## config.mk

```make
export PLATFORM = ihp-sg13g2
export DESIGN_NAME = prog_loader
export DESIGN_NICKNAME = d
export VERILOG_FILES = /design/src/rtl/prog_loader_pkg.sv /design/src/rtl/prog_loader_uart_rx.sv /design/src/rtl/prog_loader.sv
export SDC_FILE = /design/constraint.sdc
export NUM_CORES = 1
export LEC_CHECK = 0
export BUFFER_PORTS_ARGS = -buffer_cell sg13g2_buf_2
export CORE_ASPECT_RATIO = 0.5
export CORE_MARGIN = 20
export CORE_UTILIZATION = 40
export CTS_CLUSTER_DIAMETER = 60
export DETAILED_ROUTE_END_ITERATION = 8
export GPL_ROUTABILITY_DRIVEN = 1
export PLACE_DENSITY = 0.66
export SLEW_MARGIN = 10
export SYNTH_ARGS = -nofsm -noshare
export SYNTH_HDL_FRONTEND = slang
export SYNTH_HIERARCHICAL = 1
export SYNTH_SLANG_ARGS = --single-unit
```

## constraint.sdc

```tcl
create_clock -name clk -period 4.1 [get_ports clk]
set_input_delay 1.025 -clock clk [delete_from_list [all_inputs] [get_ports clk]]
set_output_delay 1.025 -clock clk [all_outputs]
set_load 0.01 [all_outputs]
```

## src/rtl/prog_loader_pkg.sv

```systemverilog
// Shared constants and loader state type for the UART program loader.
// The CSUM state only exists when PROG_LOADER_CHECKSUM_EN is defined.
package prog_loader_pkg;

    localparam int LEN_BYTES      = 2;
    localparam int BYTES_PER_WORD = 4;
    localparam int DATA_BITS      = 8;
    localparam int STOP_BITS      = 1;

    typedef enum logic [2:0] {
        ST_IDLE   = 3'd0,
        ST_LEN_HI = 3'd1,
        ST_LEN_LO = 3'd2,
        ST_DATA   = 3'd3,
`ifdef PROG_LOADER_CHECKSUM_EN
        ST_CSUM   = 3'd4,
`endif
        ST_DONE   = 3'd5,
        ST_ERROR  = 3'd6
    } load_state_t;

endpackage

```

## src/rtl/prog_loader_uart_rx.sv

```systemverilog
// 8N1 UART byte receiver: 2-FF synchronizer, half-bit start validation,
// mid-bit sampling; emits a 1-cycle byte_valid or frame_err per frame.
module uart_rx_byte
    import prog_loader_pkg::*;
#(
    parameter int CLKS_PER_BIT = 868
) (
    input  logic                 clk,
    input  logic                 reset,
    input  logic                 rx,
    output logic                 byte_valid,
    output logic [DATA_BITS-1:0] byte_data,
    output logic                 frame_err
);

    localparam int CNT_W      = $clog2(CLKS_PER_BIT);
    localparam int FRAME_BITS = DATA_BITS + STOP_BITS;

    typedef enum logic [1:0] {RX_IDLE, RX_START, RX_BITS} rx_state_t;

    rx_state_t            rx_state;
    logic                 rx_meta, rx_sync, rx_prev;
    logic [CNT_W-1:0]     tmr;
    logic [3:0]           bit_cnt;
    logic [DATA_BITS-1:0] shreg;

    always_ff @(posedge clk or negedge reset) begin
        if (!reset) begin
            rx_meta    <= 1'b1;
            rx_sync    <= 1'b1;
            rx_prev    <= 1'b1;
            rx_state   <= RX_IDLE;
            tmr        <= '0;
            bit_cnt    <= '0;
            shreg      <= '0;
            byte_valid <= 1'b0;
            byte_data  <= '0;
            frame_err  <= 1'b0;
        end else begin
            rx_meta    <= rx;
            rx_sync    <= rx_meta;
            rx_prev    <= rx_sync;
            byte_valid <= 1'b0;
            frame_err  <= 1'b0;
            case (rx_state)
                RX_IDLE: begin
                    tmr     <= '0;
                    bit_cnt <= '0;
                    if (rx_prev && !rx_sync)
                        rx_state <= RX_START;
                end
                RX_START: begin
                    // a line already back high at mid-start is a glitch
                    if (tmr == CNT_W'(CLKS_PER_BIT/2 - 1)) begin
                        tmr      <= '0;
                        rx_state <= rx_sync ? RX_IDLE : RX_BITS;
                    end else begin
                        tmr <= tmr + 1'b1;
                    end
                end
                RX_BITS: begin
                    if (tmr == CNT_W'(CLKS_PER_BIT - 1)) begin
                        tmr     <= '0;
                        bit_cnt <= bit_cnt + 1'b1;
                        if (bit_cnt == 4'(FRAME_BITS - 1)) begin
                            rx_state <= RX_IDLE;
                            if (rx_sync) begin
                                byte_valid <= 1'b1;
                                byte_data  <= shreg;
                            end else begin
                                frame_err <= 1'b1;
                            end
                        end else if (bit_cnt < 4'(DATA_BITS)) begin
                            shreg <= {rx_sync, shreg[DATA_BITS-1:1]};
                        end
                    end else begin
                        tmr <= tmr + 1'b1;
                    end
                end
                default: rx_state <= RX_IDLE;
            endcase
        end
    end

endmodule

```

## src/rtl/prog_loader.sv

```systemverilog
// UART boot loader: length-prefixed byte stream -> 32-bit instruction writes.
// Define PROG_LOADER_CHECKSUM_EN to require a trailing XOR checksum byte.
module prog_loader
    import prog_loader_pkg::*;
#(
    parameter int CLKS_PER_BIT = 868,
    parameter int ADDR_W       = 14
) (
    input  logic              clk,
    input  logic              reset,
    input  logic              start,
    input  logic              uart_rx,
    output logic              wr_en,
    output logic [ADDR_W-1:0] wr_addr,
    output logic [31:0]       wr_data,
    output logic              busy,
    output logic              done,
    output logic              err,
    output logic              cpu_reset
);

    localparam int LEN_W = 8 * LEN_BYTES;
    localparam int IDX_W = $clog2(BYTES_PER_WORD);

    typedef logic [LEN_W:0] lenx_t;
    localparam lenx_t MAX_LEN = lenx_t'(2**ADDR_W);

    logic                 byte_valid, frame_err;
    logic [DATA_BITS-1:0] byte_data;

    uart_rx_byte #(.CLKS_PER_BIT(CLKS_PER_BIT)) u_rx (
        .clk        (clk),
        .reset      (reset),
        .rx         (uart_rx),
        .byte_valid (byte_valid),
        .byte_data  (byte_data),
        .frame_err  (frame_err)
    );

    load_state_t      state;
    logic [LEN_W-1:0] len, len_next;
    logic [ADDR_W:0]  word_cnt;
    logic [IDX_W-1:0] byte_idx;
    logic [23:0]      word_sh;
`ifdef PROG_LOADER_CHECKSUM_EN
    logic [7:0]       csum;
`endif

    assign len_next = {len[LEN_W-9:0], byte_data};

    always_ff @(posedge clk or negedge reset) begin
        if (!reset) begin
            state     <= ST_IDLE;
            wr_en     <= 1'b0;
            wr_addr   <= '0;
            wr_data   <= '0;
            busy      <= 1'b0;
            done      <= 1'b0;
            err       <= 1'b0;
            cpu_reset <= 1'b0;
            len       <= '0;
            word_cnt  <= '0;
            byte_idx  <= '0;
            word_sh   <= '0;
`ifdef PROG_LOADER_CHECKSUM_EN
            csum      <= '0;
`endif
        end else begin
            wr_en <= 1'b0;
            // busy is high exactly in the receiving states
            if (busy && frame_err) begin
                state     <= ST_ERROR;
                busy      <= 1'b0;
                err       <= 1'b1;
                cpu_reset <= 1'b0;
            end else begin
                case (state)
                    ST_IDLE, ST_DONE, ST_ERROR: begin
                        if (start) begin
                            state     <= ST_LEN_HI;
                            busy      <= 1'b1;
                            done      <= 1'b0;
                            err       <= 1'b0;
                            cpu_reset <= 1'b0;
                            word_cnt  <= '0;
                            byte_idx  <= '0;
`ifdef PROG_LOADER_CHECKSUM_EN
                            csum      <= '0;
`endif
                        end else begin
                            cpu_reset <= (state != ST_ERROR);
                        end
                    end
                    ST_LEN_HI: begin
                        if (byte_valid) begin
                            len   <= len_next;
                            state <= ST_LEN_LO;
                        end
                    end
                    ST_LEN_LO: begin
                        if (byte_valid) begin
                            len <= len_next;
                            if (len_next == '0) begin
                                state     <= ST_DONE;
                                busy      <= 1'b0;
                                done      <= 1'b1;
                                cpu_reset <= 1'b1;
                            end else if (lenx_t'(len_next) > MAX_LEN) begin
                                state <= ST_ERROR;
                                busy  <= 1'b0;
                                err   <= 1'b1;
                            end else begin
                                state <= ST_DATA;
                            end
                        end
                    end
                    ST_DATA: begin
                        if (byte_valid) begin
`ifdef PROG_LOADER_CHECKSUM_EN
                            csum <= csum ^ byte_data;
`endif
                            word_sh  <= {word_sh[15:0], byte_data};
                            byte_idx <= byte_idx + 1'b1;
                            if (byte_idx == IDX_W'(BYTES_PER_WORD - 1)) begin
                                wr_en    <= 1'b1;
                                wr_addr  <= word_cnt[ADDR_W-1:0];
                                wr_data  <= {word_sh, byte_data};
                                word_cnt <= word_cnt + 1'b1;
                                if (lenx_t'(word_cnt) + lenx_t'(1) == lenx_t'(len)) begin
`ifdef PROG_LOADER_CHECKSUM_EN
                                    state <= ST_CSUM;
`else
                                    state     <= ST_DONE;
                                    busy      <= 1'b0;
                                    done      <= 1'b1;
                                    cpu_reset <= 1'b1;
`endif
                                end
                            end
                        end
                    end
`ifdef PROG_LOADER_CHECKSUM_EN
                    ST_CSUM: begin
                        if (byte_valid) begin
                            busy <= 1'b0;
                            if (byte_data == csum) begin
                                state     <= ST_DONE;
                                done      <= 1'b1;
                                cpu_reset <= 1'b1;
                            end else begin
                                state <= ST_ERROR;
                                err   <= 1'b1;
                            end
                        end
                    end
`endif
                    default: state <= ST_IDLE;
                endcase
            end
        end
    end

endmodule

```

==> flow_summary.yaml, run 1 <==
cts:
  cts_resized: 0
  cts_tree: "built"
  cts_hold_buffers: 0
  numCtsBuffers: 49
  path_clk_slew_ps: 30
  clk_latency_ps: 370
  htreeDepth: 5
  cts_setup_buffers: 0
  cts.sinks: 148
  root_buffer: "buf_8"
  cts_buffer_depth: 3
place:
  globalplace.congestion: 0.468
  io_buffers: 54
  place_ws_ps: 1650
  place_hpwl_um: 16000
cells_and_area:
  area_growth_syn_to_layout_pct: 14.5
  n_fill_cell: 1793
  final_cell_mix: "dfrbpq_1, mux2_1, buf_1"
  mostFrequentLayoutCell: "dfrbpq_1"
  fin_nets: 773
  antenna_cells: 0
  drive_gt1_share_pct: 14.4
timing:
  drv_fanout: 1
  fin_skew_ps: 11.1
  min_period_ps: 2140
  finalSetupTns_ps: 0
  min_period_over_period_pct: 52.1
  whs_ps: 192
  report.final.slew_viol_count: 0
  finalHoldViolations: 0
  worstMarginPinSlew_ps: 412
  layout_setup_ws_ps: 1960
  fmax_mhz: 468
  grt_setup_unrepaired: "no"
  setup_viol: 0
  relSlewSlack_pct: 83.6
outcome:
  outcome: "finished with violations"
  violations: "max-fanout violations"
power_and_ir_drop:
  power.share.sequential_pct: 52.5
  p_switching_uw: 627
  p_int_uw: 3200
  ir_drop_mv: 2.41
  p_leak_uw: 1.16
  power_frac_clock_pct: 43.7
  combPwrFrac_pct: 3.8
  p_per_area_nw_per_um2: 255
  sw_frac_of_total_pct: 16.4
critical_path:
  worstSetupEndpointType: "register"
  cp.required_ps: 4330
  slowest_stage: "nand3_1"
  path_class: "reg2reg"
  startpoint: "state[1]$_DFFE_PN0P_"
  r2r_start: "state[1]$_DFFE_PN0P_"
  critPathArrivalTime_ps: 2370
  path_cells: "nor2b_1, and2_1, and3_1, nand3_1, buf_1, buf_1, buf_1, buf_1, a21oi_1, o21ai_1, o21ai_1"
  crit_fanout: 8
  worst_path_most_repeated_cell: "buf_1"
  crit_path_start_kind: "register"
  slowest_delay_ps: 280
min_path:
  hold_class: "reg2reg"
  hp-start: "u_rx/rx_meta$_DFF_PN1_"
routing:
  ant_nets: 0
  remaining_drc_errors: 0
  dr.pass1.iters: 4
  wl_per_cell_um: 28.2
  wl_um: 21900
  drt_iter0_markers: 203
  vias_per_cell: 6.52
  vias: 5080
die:
  die_w_um: 296
  nWellTaps: 0
  num_io_pins: 55
  initial_core_util_pct: 41.1
  rows: 33
  core_area_um2: 31900
  fp.dieH_um: 168
  dieArea_um2: 49700
synthesis:
  syn_nets: 659
  yosys_warnings: 4
  ys_seq_elements: 148
  yosysSeqAreaShare_pct: 55.4
  syn_inst: 655
  syn-mean-instance-area_um2: 20.0
  synth_cell_type_count: 38
  syn-cell-area_um2: 13100
global_route:
  antenna_found_initial: 0
  grt_pass1_wl_um: 35200
  overflow: 0
  grt_start_max_net_pins: 17
  grt_pass1_vias: 5323
  grt_usage_pct: 5.87
run:
  cap_violations: 0
## routing by layer
layer   GRT usage (%)  vias up  part of all wire [%]  routed length [µm]
Metal1              -     2675                     -                   -
Metal3           9.29       63                    44                9600
Metal2           14.8     2342                    55               12000
Metal5              0        -                     0                   0
Metal4              0        0                   1.3                 294
## critical path: cells and delay by family, from the launching register on
| kind | cells | cell delay [ps] |
|---|---|---|
| AOI/OAI and AO/OA | 3 | 220 |
| buffers and inverters | 4 | 700 |
| DFF | 1 | 230 |
| and+or+nand+nor | 4 | 820 |
## flip-flops by register name, summed over array words and instances (netlist names), 3 cells and up
register / flops
wr_data: 32
word_sh: 24
len: 16
word_cnt: 15
wr_addr: 14
u_rx/tmr: 10
u_rx/byte_data: 8
u_rx/shreg: 8
u_rx/bit_cnt: 4
state: 3
## cells by family (layout without fill, tap and decap cells)
logic type / Yosys count / count (layout) / synth area share, %
compound gates: 109 / 109 / 8.36
xor+xnor: 17 / 17 / 1.88
buf+inv: 72 / 196 / 5.40
flops: 148 / 148 / 55.4
mux: 102 / 102 / 14.1
simple gates: 207 / 207 / 14.8
## cell usage after synthesis
cell / instances / share of area [%]
nand2_1: 38 / 2.1
a22oi_1: 3 / 0.25
nand2b_1: 13 / 0.90
nor3_1: 13 / 0.90
nor2_1: 30 / 1.7
and4_2: 1 / 0.12
nand4_1: 13 / 1.1
buf_2: 11 / 0.76
buf_8: 7 / 1.3
a21oi_1: 30 / 2.1
xnor2_1: 12 / 1.3
or3_1: 2 / 0.19
mux2_1: 102 / 14
nand3_1: 31 / 2.1
dfrbpq_1: 148 / 55
nor2_2: 1 / 0.083
and2_1: 12 / 0.83
xor2_1: 5 / 0.55
inv_1: 22 / 0.91
nor4_1: 14 / 1.2
nor2b_1: 11 / 0.76
or2_1: 3 / 0.21
or3_2: 1 / 0.11
nand2b_2: 1 / 0.11
o21ai_1: 53 / 3.7
and3_1: 6 / 0.58
nand3b_1: 4 / 0.39
and3_2: 1 / 0.097
buf_1: 28 / 1.6
nor3_2: 2 / 0.25
buf_4: 2 / 0.22
and4_1: 5 / 0.55
a221oi_1: 9 / 1.0
nor4_2: 1 / 0.17
or4_1: 3 / 0.33
nand2_2: 1 / 0.083
a21o_1: 14 / 1.4
buf_16: 2 / 0.69
## through the flow
| step | util [%] | cells | power [µW] | area, µm² |
|---|---|---|---|---|
| 6_report | 47.1 | 779 | 3830 | 15000 |
| 5_1_grt | 47.1 | 779 | 3920 | 15000 |
| 4_1_cts | 47.1 | 779 | 3840 | 15000 |
| 3_5_place_dp | 42.1 | 718 | 2170 | 13400 |
| 3_3_place_gp | 42.1 | 718 | 2160 | 13400 |
| 2_1_floorplan | - | 655 | 2110 | 13100 |
## power by group through the flow
stage          clock (µW)  sequential (µW)  combinational (µW)
2_1_floorplan           0             2020                95.2
3_3_place_gp            0             2020                 141
3_5_place_dp            0             2020                 145
4_1_cts              1680             2010                 146
5_1_grt              1740             2010                 165
6_report             1670             2010                 146
## cell type report
class / instances / area, µm² / area share, %
Clock buffer: 49 / 1500 / 10.0
Multi-Input combinational cell: 435 / 5130 / 34.2
Timing Repair Buffer: 113 / 918 / 6.12
Clock inverter: 12 / 65.3 / 0.436
Inverter: 22 / 120 / 0.799
Sequential cell: 148 / 7250 / 48.4
## final timing paths
check | cells after the start | to | slack, ps
setup / recovery | 11 | word_cnt[11]$_DFFE_PN0P_ | 1960
hold / removal | 0 | u_rx/rx_sync$_DFF_PN1_ | 190
setup reg to reg | 11 | word_cnt[11]$_DFFE_PN0P_ | 1960
hold reg to reg | 0 | u_rx/rx_sync$_DFF_PN1_ | 190
max in group asynchronous | 5 | byte_idx[1]$_DFFE_PN0P_ | 2280
min in group asynchronous | 1 | wr_data[4]$_DFFE_PN0P_ | 890
Power figures use the tool's default switching activity.
==> inputs of run 2 (changes only) <==
==> constraint.sdc (replaced) <==
create_clock -name clk -period 2.1 [get_ports clk]
set_input_delay 0.525 -clock clk [delete_from_list [all_inputs] [get_ports clk]]
set_output_delay 0.525 -clock clk [all_outputs]
set_load 0.01 [all_outputs]
==> flow_summary.yaml, run 2 (same netlist as run 1, synthesis figures left out) <==
critical_path:
  cp.required_ps: 2340
  slowest_stage: "dfrbpq_1"
  worstSetupEndpointType: "register"
  crit_path_start_kind: "register"
  slowest_delay_ps: 290
  path_class: "reg2reg"
  crit_fanout: 8
  path_cells: "and4_1, nand2_1, nor3_1, a22oi_1, a221oi_1, nand4_1, nor2b_1"
  critPathArrivalTime_ps: 2050
power_and_ir_drop:
  ir_drop_mv: 5.87
  p_leak_uw: 1.16
  p_per_area_nw_per_um2: 497
  combPwrFrac_pct: 3.8
  power.share.sequential_pct: 52.4
  sw_frac_of_total_pct: 16.5
  p_switching_uw: 1240
  power_frac_clock_pct: 43.8
  p_int_uw: 6250
cells_and_area:
  drive_gt1_share_pct: 15.2
  reg_top3: "wr_data x32, word_sh x24, len x16"
  largest_reg_flops: 32
  fin_nets: 778
  mostFrequentLayoutCell: "dfrbpq_1"
  area_growth_syn_to_layout_pct: 14.9
  top_register: "wr_data"
  antenna_cells: 0
  n_fill_cell: 1763
  final_cell_mix: "dfrbpq_1, mux2_1, buf_2"
die:
  num_io_pins: 55
  dieArea_um2: 49700
  fp.dieH_um: 168
  core_area_um2: 31900
  rows: 33
  nWellTaps: 0
  initial_core_util_pct: 41.1
  die_w_um: 296
routing:
  routed-wl-metal3_um: 9670
  vias_per_cell: 6.49
  wl_per_cell_um: 28.6
  dr.pass1.iters: 4
  wl_metal4_um: 355
  wl_metal2_um: 12400
  vias: 5089
  remaining_drc_errors: 0
  wl_um: 22400
  ant_nets: 0
  drt_iter0_markers: 275
place:
  place_hpwl_um: 16300
  io_buffers: 54
  globalplace.congestion: 0.475
cts:
  htreeDepth: 5
  root_buffer: "buf_8"
  numCtsBuffers: 49
  cts_buffer_depth: 3
  cts.sinks: 148
  path_clk_slew_ps: 30
  cts_tree: "built"
  clk_latency_ps: 370
  cts_resized: 0
  cts_hold_buffers: 0
  cts_setup_buffers: 0
timing:
  min_period_over_period_pct: 85.9
  relSlewSlack_pct: 85.0
  whs_ps: 193
  drv_fanout: 1
  min_period_ps: 1800
  fmax_mhz: 555
  worstMarginPinSlew_ps: 377
  finalHoldViolations: 0
  fin_skew_ps: 11.5
  grt_setup_unrepaired: "no"
  finalSetupTns_ps: 0
  setup_viol: 0
  report.final.slew_viol_count: 0
min_path:
  hold_class: "reg2reg"
outcome:
  violations: "max-fanout violations"
  outcome: "finished with violations"
global_route:
  grt_start_max_net_pins: 17
  antenna_found_initial: 0
  grt_pass1_vias: 5299
  grt_pass1_wl_um: 35600
  overflow: 0
  grt_usage_pct: 5.95
run:
  cap_violations: 0
-- run 2: stage by stage --
step | cell area [µm²] | total power (µW) | instances | utilization [%] | setup WS [ps]
floorplan | 13100 | 4120 | 655 | - | 517
global placement | 13500 | 4230 | 722 | 42.3 | 202
detailed placement | 13500 | 4240 | 722 | 42.3 | 187
CTS | 15000 | 7510 | 783 | 47.2 | 149
global route | 15000 | 7690 | 784 | 47.2 | 109
finish | 15000 | 7480 | 784 | 47.2 | 297
-- run 2: worst paths after layout --
check	start	to	slack (ps)	cells after the start
min reg2reg	u_rx/rx_meta$_DFF_PN1_	u_rx/rx_sync$_DFF_PN1_	190	0
max reg2reg	word_cnt[7]$_DFFE_PN0P_	busy$_DFFE_PN0P_	300	7
min	u_rx/rx_meta$_DFF_PN1_	u_rx/rx_sync$_DFF_PN1_	190	0
max in group asynchronous	reset	wr_data[1]$_DFFE_PN0P_	1070	4
max	word_cnt[7]$_DFFE_PN0P_	busy$_DFFE_PN0P_	300	7
min in group asynchronous	reset	u_rx/tmr[7]$_DFFE_PN0P_	560	2
-- run 2: power by group through the flow --
stage / combinational, µW / sequential [µW] / clock [µW]
after global routing: 322 / 3920 / 3440
after CTS: 289 / 3920 / 3310
after floorplan: 186 / 3940 / 0
after detailed placement: 285 / 3950 / 0
final: 286 / 3920 / 3280
after global placement: 277 / 3950 / 0
-- run 2: worst max-delay path, delay by kind of cell, from the launching register on --
family	cells	cell delay [ps]
AND/OR/NAND/NOR	5	1050
AO/OA/AOI/OAI	2	350
flip-flops	1	290
-- run 2: layer usage --
metal   GRT usage [%]  share of wire (%)  up-vias
Metal1              -                  -     2686
Metal2           15.1                 55     2327
Metal3           9.37                 43       76
Metal4              0                1.6        0
Metal5              0                  0        -
-- run 2: cell type report --
type,count,area (µm²),share of cell area [%]
clock inverters,12,65.3,0.434
multi-input cells,435,5130,34.1
clock buffers,49,1500,10.0
repair buffers,118,973,6.46
flip-flops and latches,148,7250,48.2
inverters,22,120,0.796
==> inputs of run 3 (changes only) <==
--- a/config.mk
+++ b/config.mk
@@ -5,7 +5,7 @@
 export SDC_FILE = /design/constraint.sdc
 export NUM_CORES = 1
 export LEC_CHECK = 0
-export BUFFER_PORTS_ARGS = -buffer_cell sg13g2_buf_2
+export BUFFER_PORTS_ARGS = -buffer_cell sg13g2_buf_4
 export CORE_ASPECT_RATIO = 0.5
 export CORE_MARGIN = 20
 export CORE_UTILIZATION = 40
==> flow_summary.yaml, run 3 (same netlist as run 1, synthesis figures left out) <==
outcome:
  outcome: "finished with violations"
  violations: "max-fanout violations"
timing:
  min_period_over_period_pct: 88.9
  drv_fanout: 1
  setup_viol: 0
  finalSetupTns_ps: 0
  fmax_mhz: 536
  report.final.slew_viol_count: 0
  fin_skew_ps: 7.09
  relSlewSlack_pct: 84.2
  grt_setup_unrepaired: "no"
  worstMarginPinSlew_ps: 395
  whs_ps: 194
  finalHoldViolations: 0
  layout_setup_ws_ps: 233
  min_period_ps: 1870
routing:
  remaining_drc_errors: 0
  routed-wl-metal3_um: 9980
  vias: 5171
  dr.pass1.iters: 4
  wl_um: 21900
  wl_metal2_um: 11600
  wl_per_cell_um: 27.9
  wl_metal4_um: 352
  vias_per_cell: 6.60
  drt_iter0_markers: 237
  ant_nets: 0
place:
  place_hpwl_um: 16100
  globalplace.congestion: 0.469
  io_buffers: 54
  place_ws_ps: 243
die:
  dieArea_um2: 49700
  rows: 33
  die_w_um: 296
  nWellTaps: 0
  fp.dieH_um: 168
  num_io_pins: 55
  initial_core_util_pct: 41.1
  core_area_um2: 31900
power_and_ir_drop:
  ir_drop_mv: 12.0
  p_leak_uw: 1.15
  p_per_area_nw_per_um2: 488
  power_uw: 7480
cts:
  cts_resized: 0
  cts.sinks: 148
  htreeDepth: 5
  cts_tree: "built"
  cts_setup_buffers: 0
  path_clk_slew_ps: 30
  clk_latency_ps: 360
  cts_buffer_depth: 3
  numCtsBuffers: 49
  cts_hold_buffers: 0
  root_buffer: "buf_8"
global_route:
  grt_pass1_vias: 5450
  overflow: 0
  grt_pass1_wl_um: 35100
  antenna_found_initial: 0
  grt_start_max_net_pins: 17
  grt_usage_pct: 5.82
cells_and_area:
  final_cell_mix: "dfrbpq_1, mux2_1, buf_1"
  antenna_cells: 0
  mostFrequentLayoutCell: "dfrbpq_1"
  n_fill_cell: 1740
  final_core_util_pct: 48.1
  largest_reg_flops: 32
  drive_gt1_share_pct: 14.8
  top_register: "wr_data"
  reg_top3: "wr_data x32, word_sh x24, len x16"
  fin_nets: 778
  area_growth_syn_to_layout_pct: 17.1
critical_path:
  crit_path_start_kind: "register"
  crit_fanout: 8
  reg2reg_depth: 7
  cp.required_ps: 2350
  path_class: "reg2reg"
  worstSetupEndpointType: "register"
  critPathArrivalTime_ps: 2110
  r2r_start: "word_cnt[7]$_DFFE_PN0P_"
  startpoint: "word_cnt[7]$_DFFE_PN0P_"
  r2r_end: "busy$_DFFE_PN0P_"
  crit_path_end: "busy$_DFFE_PN0P_"
  rrSetupSlack_ps: 230
min_path:
  hold_class: "reg2reg"
run:
  cap_violations: 0
==> run 3: cell types whose count changed in the layout (fill, tap and decap cells not counted) <==
cell   change
buf_1      +3
buf_2     -56
buf_4     +53
==> run 3: worst max-delay path, stage by stage, from the launching register on <==
cell	delay, ps
dfrbpq_1	280
and4_1	260
nand4_1	290
xnor2_1	160
or4_1	210
a221oi_1	210
nand4_1	220
nor2b_1	120
==> run 3: routing by layer <==
metal / GRT usage, % / share of wire (%)
Metal2: 14.1 / 53
Metal3: 9.63 / 46
Metal4: 0 / 1.6
Metal5: 0 / 0
==> run 3: worst min path at each step <==
stage	start	to	slack [ps]	depth (start not counted)
after detailed placement	u_rx/rx_meta$_DFF_PN1_	u_rx/rx_sync$_DFF_PN1_	190	0
after floorplan	u_rx/rx_meta$_DFF_PN1_	u_rx/rx_sync$_DFF_PN1_	180	0
after global placement	u_rx/rx_meta$_DFF_PN1_	u_rx/rx_sync$_DFF_PN1_	190	0
after CTS	u_rx/rx_meta$_DFF_PN1_	u_rx/rx_sync$_DFF_PN1_	200	0
after global routing	u_rx/rx_meta$_DFF_PN1_	u_rx/rx_sync$_DFF_PN1_	200	0
final	u_rx/rx_meta$_DFF_PN1_	u_rx/rx_sync$_DFF_PN1_	190	0
==> run 3: where the power goes <==
part	internal [µW]	switching [µW]	total (µW)
sequential	3880	39.4	3920
combinational	98.7	191	290
clock	2270	994	3270
==> run 3: through the flow <==
step	instance area, µm²	std cells
final	15300	784
after global routing	15300	784
after CTS	15300	784
after detailed placement	13800	723
after global placement	13800	723
after floorplan	13100	655
==> run 3: area by class of cell <==
class / instances / area, µm² / share of cell area, %
Sequential cell: 148 / 7250 / 47.3
Clock inverter: 12 / 65.3 / 0.426
Multi-Input combinational cell: 435 / 5130 / 33.5
Clock buffer: 49 / 1500 / 9.81
Inverter: 22 / 120 / 0.781
Timing Repair Buffer: 118 / 1260 / 8.19
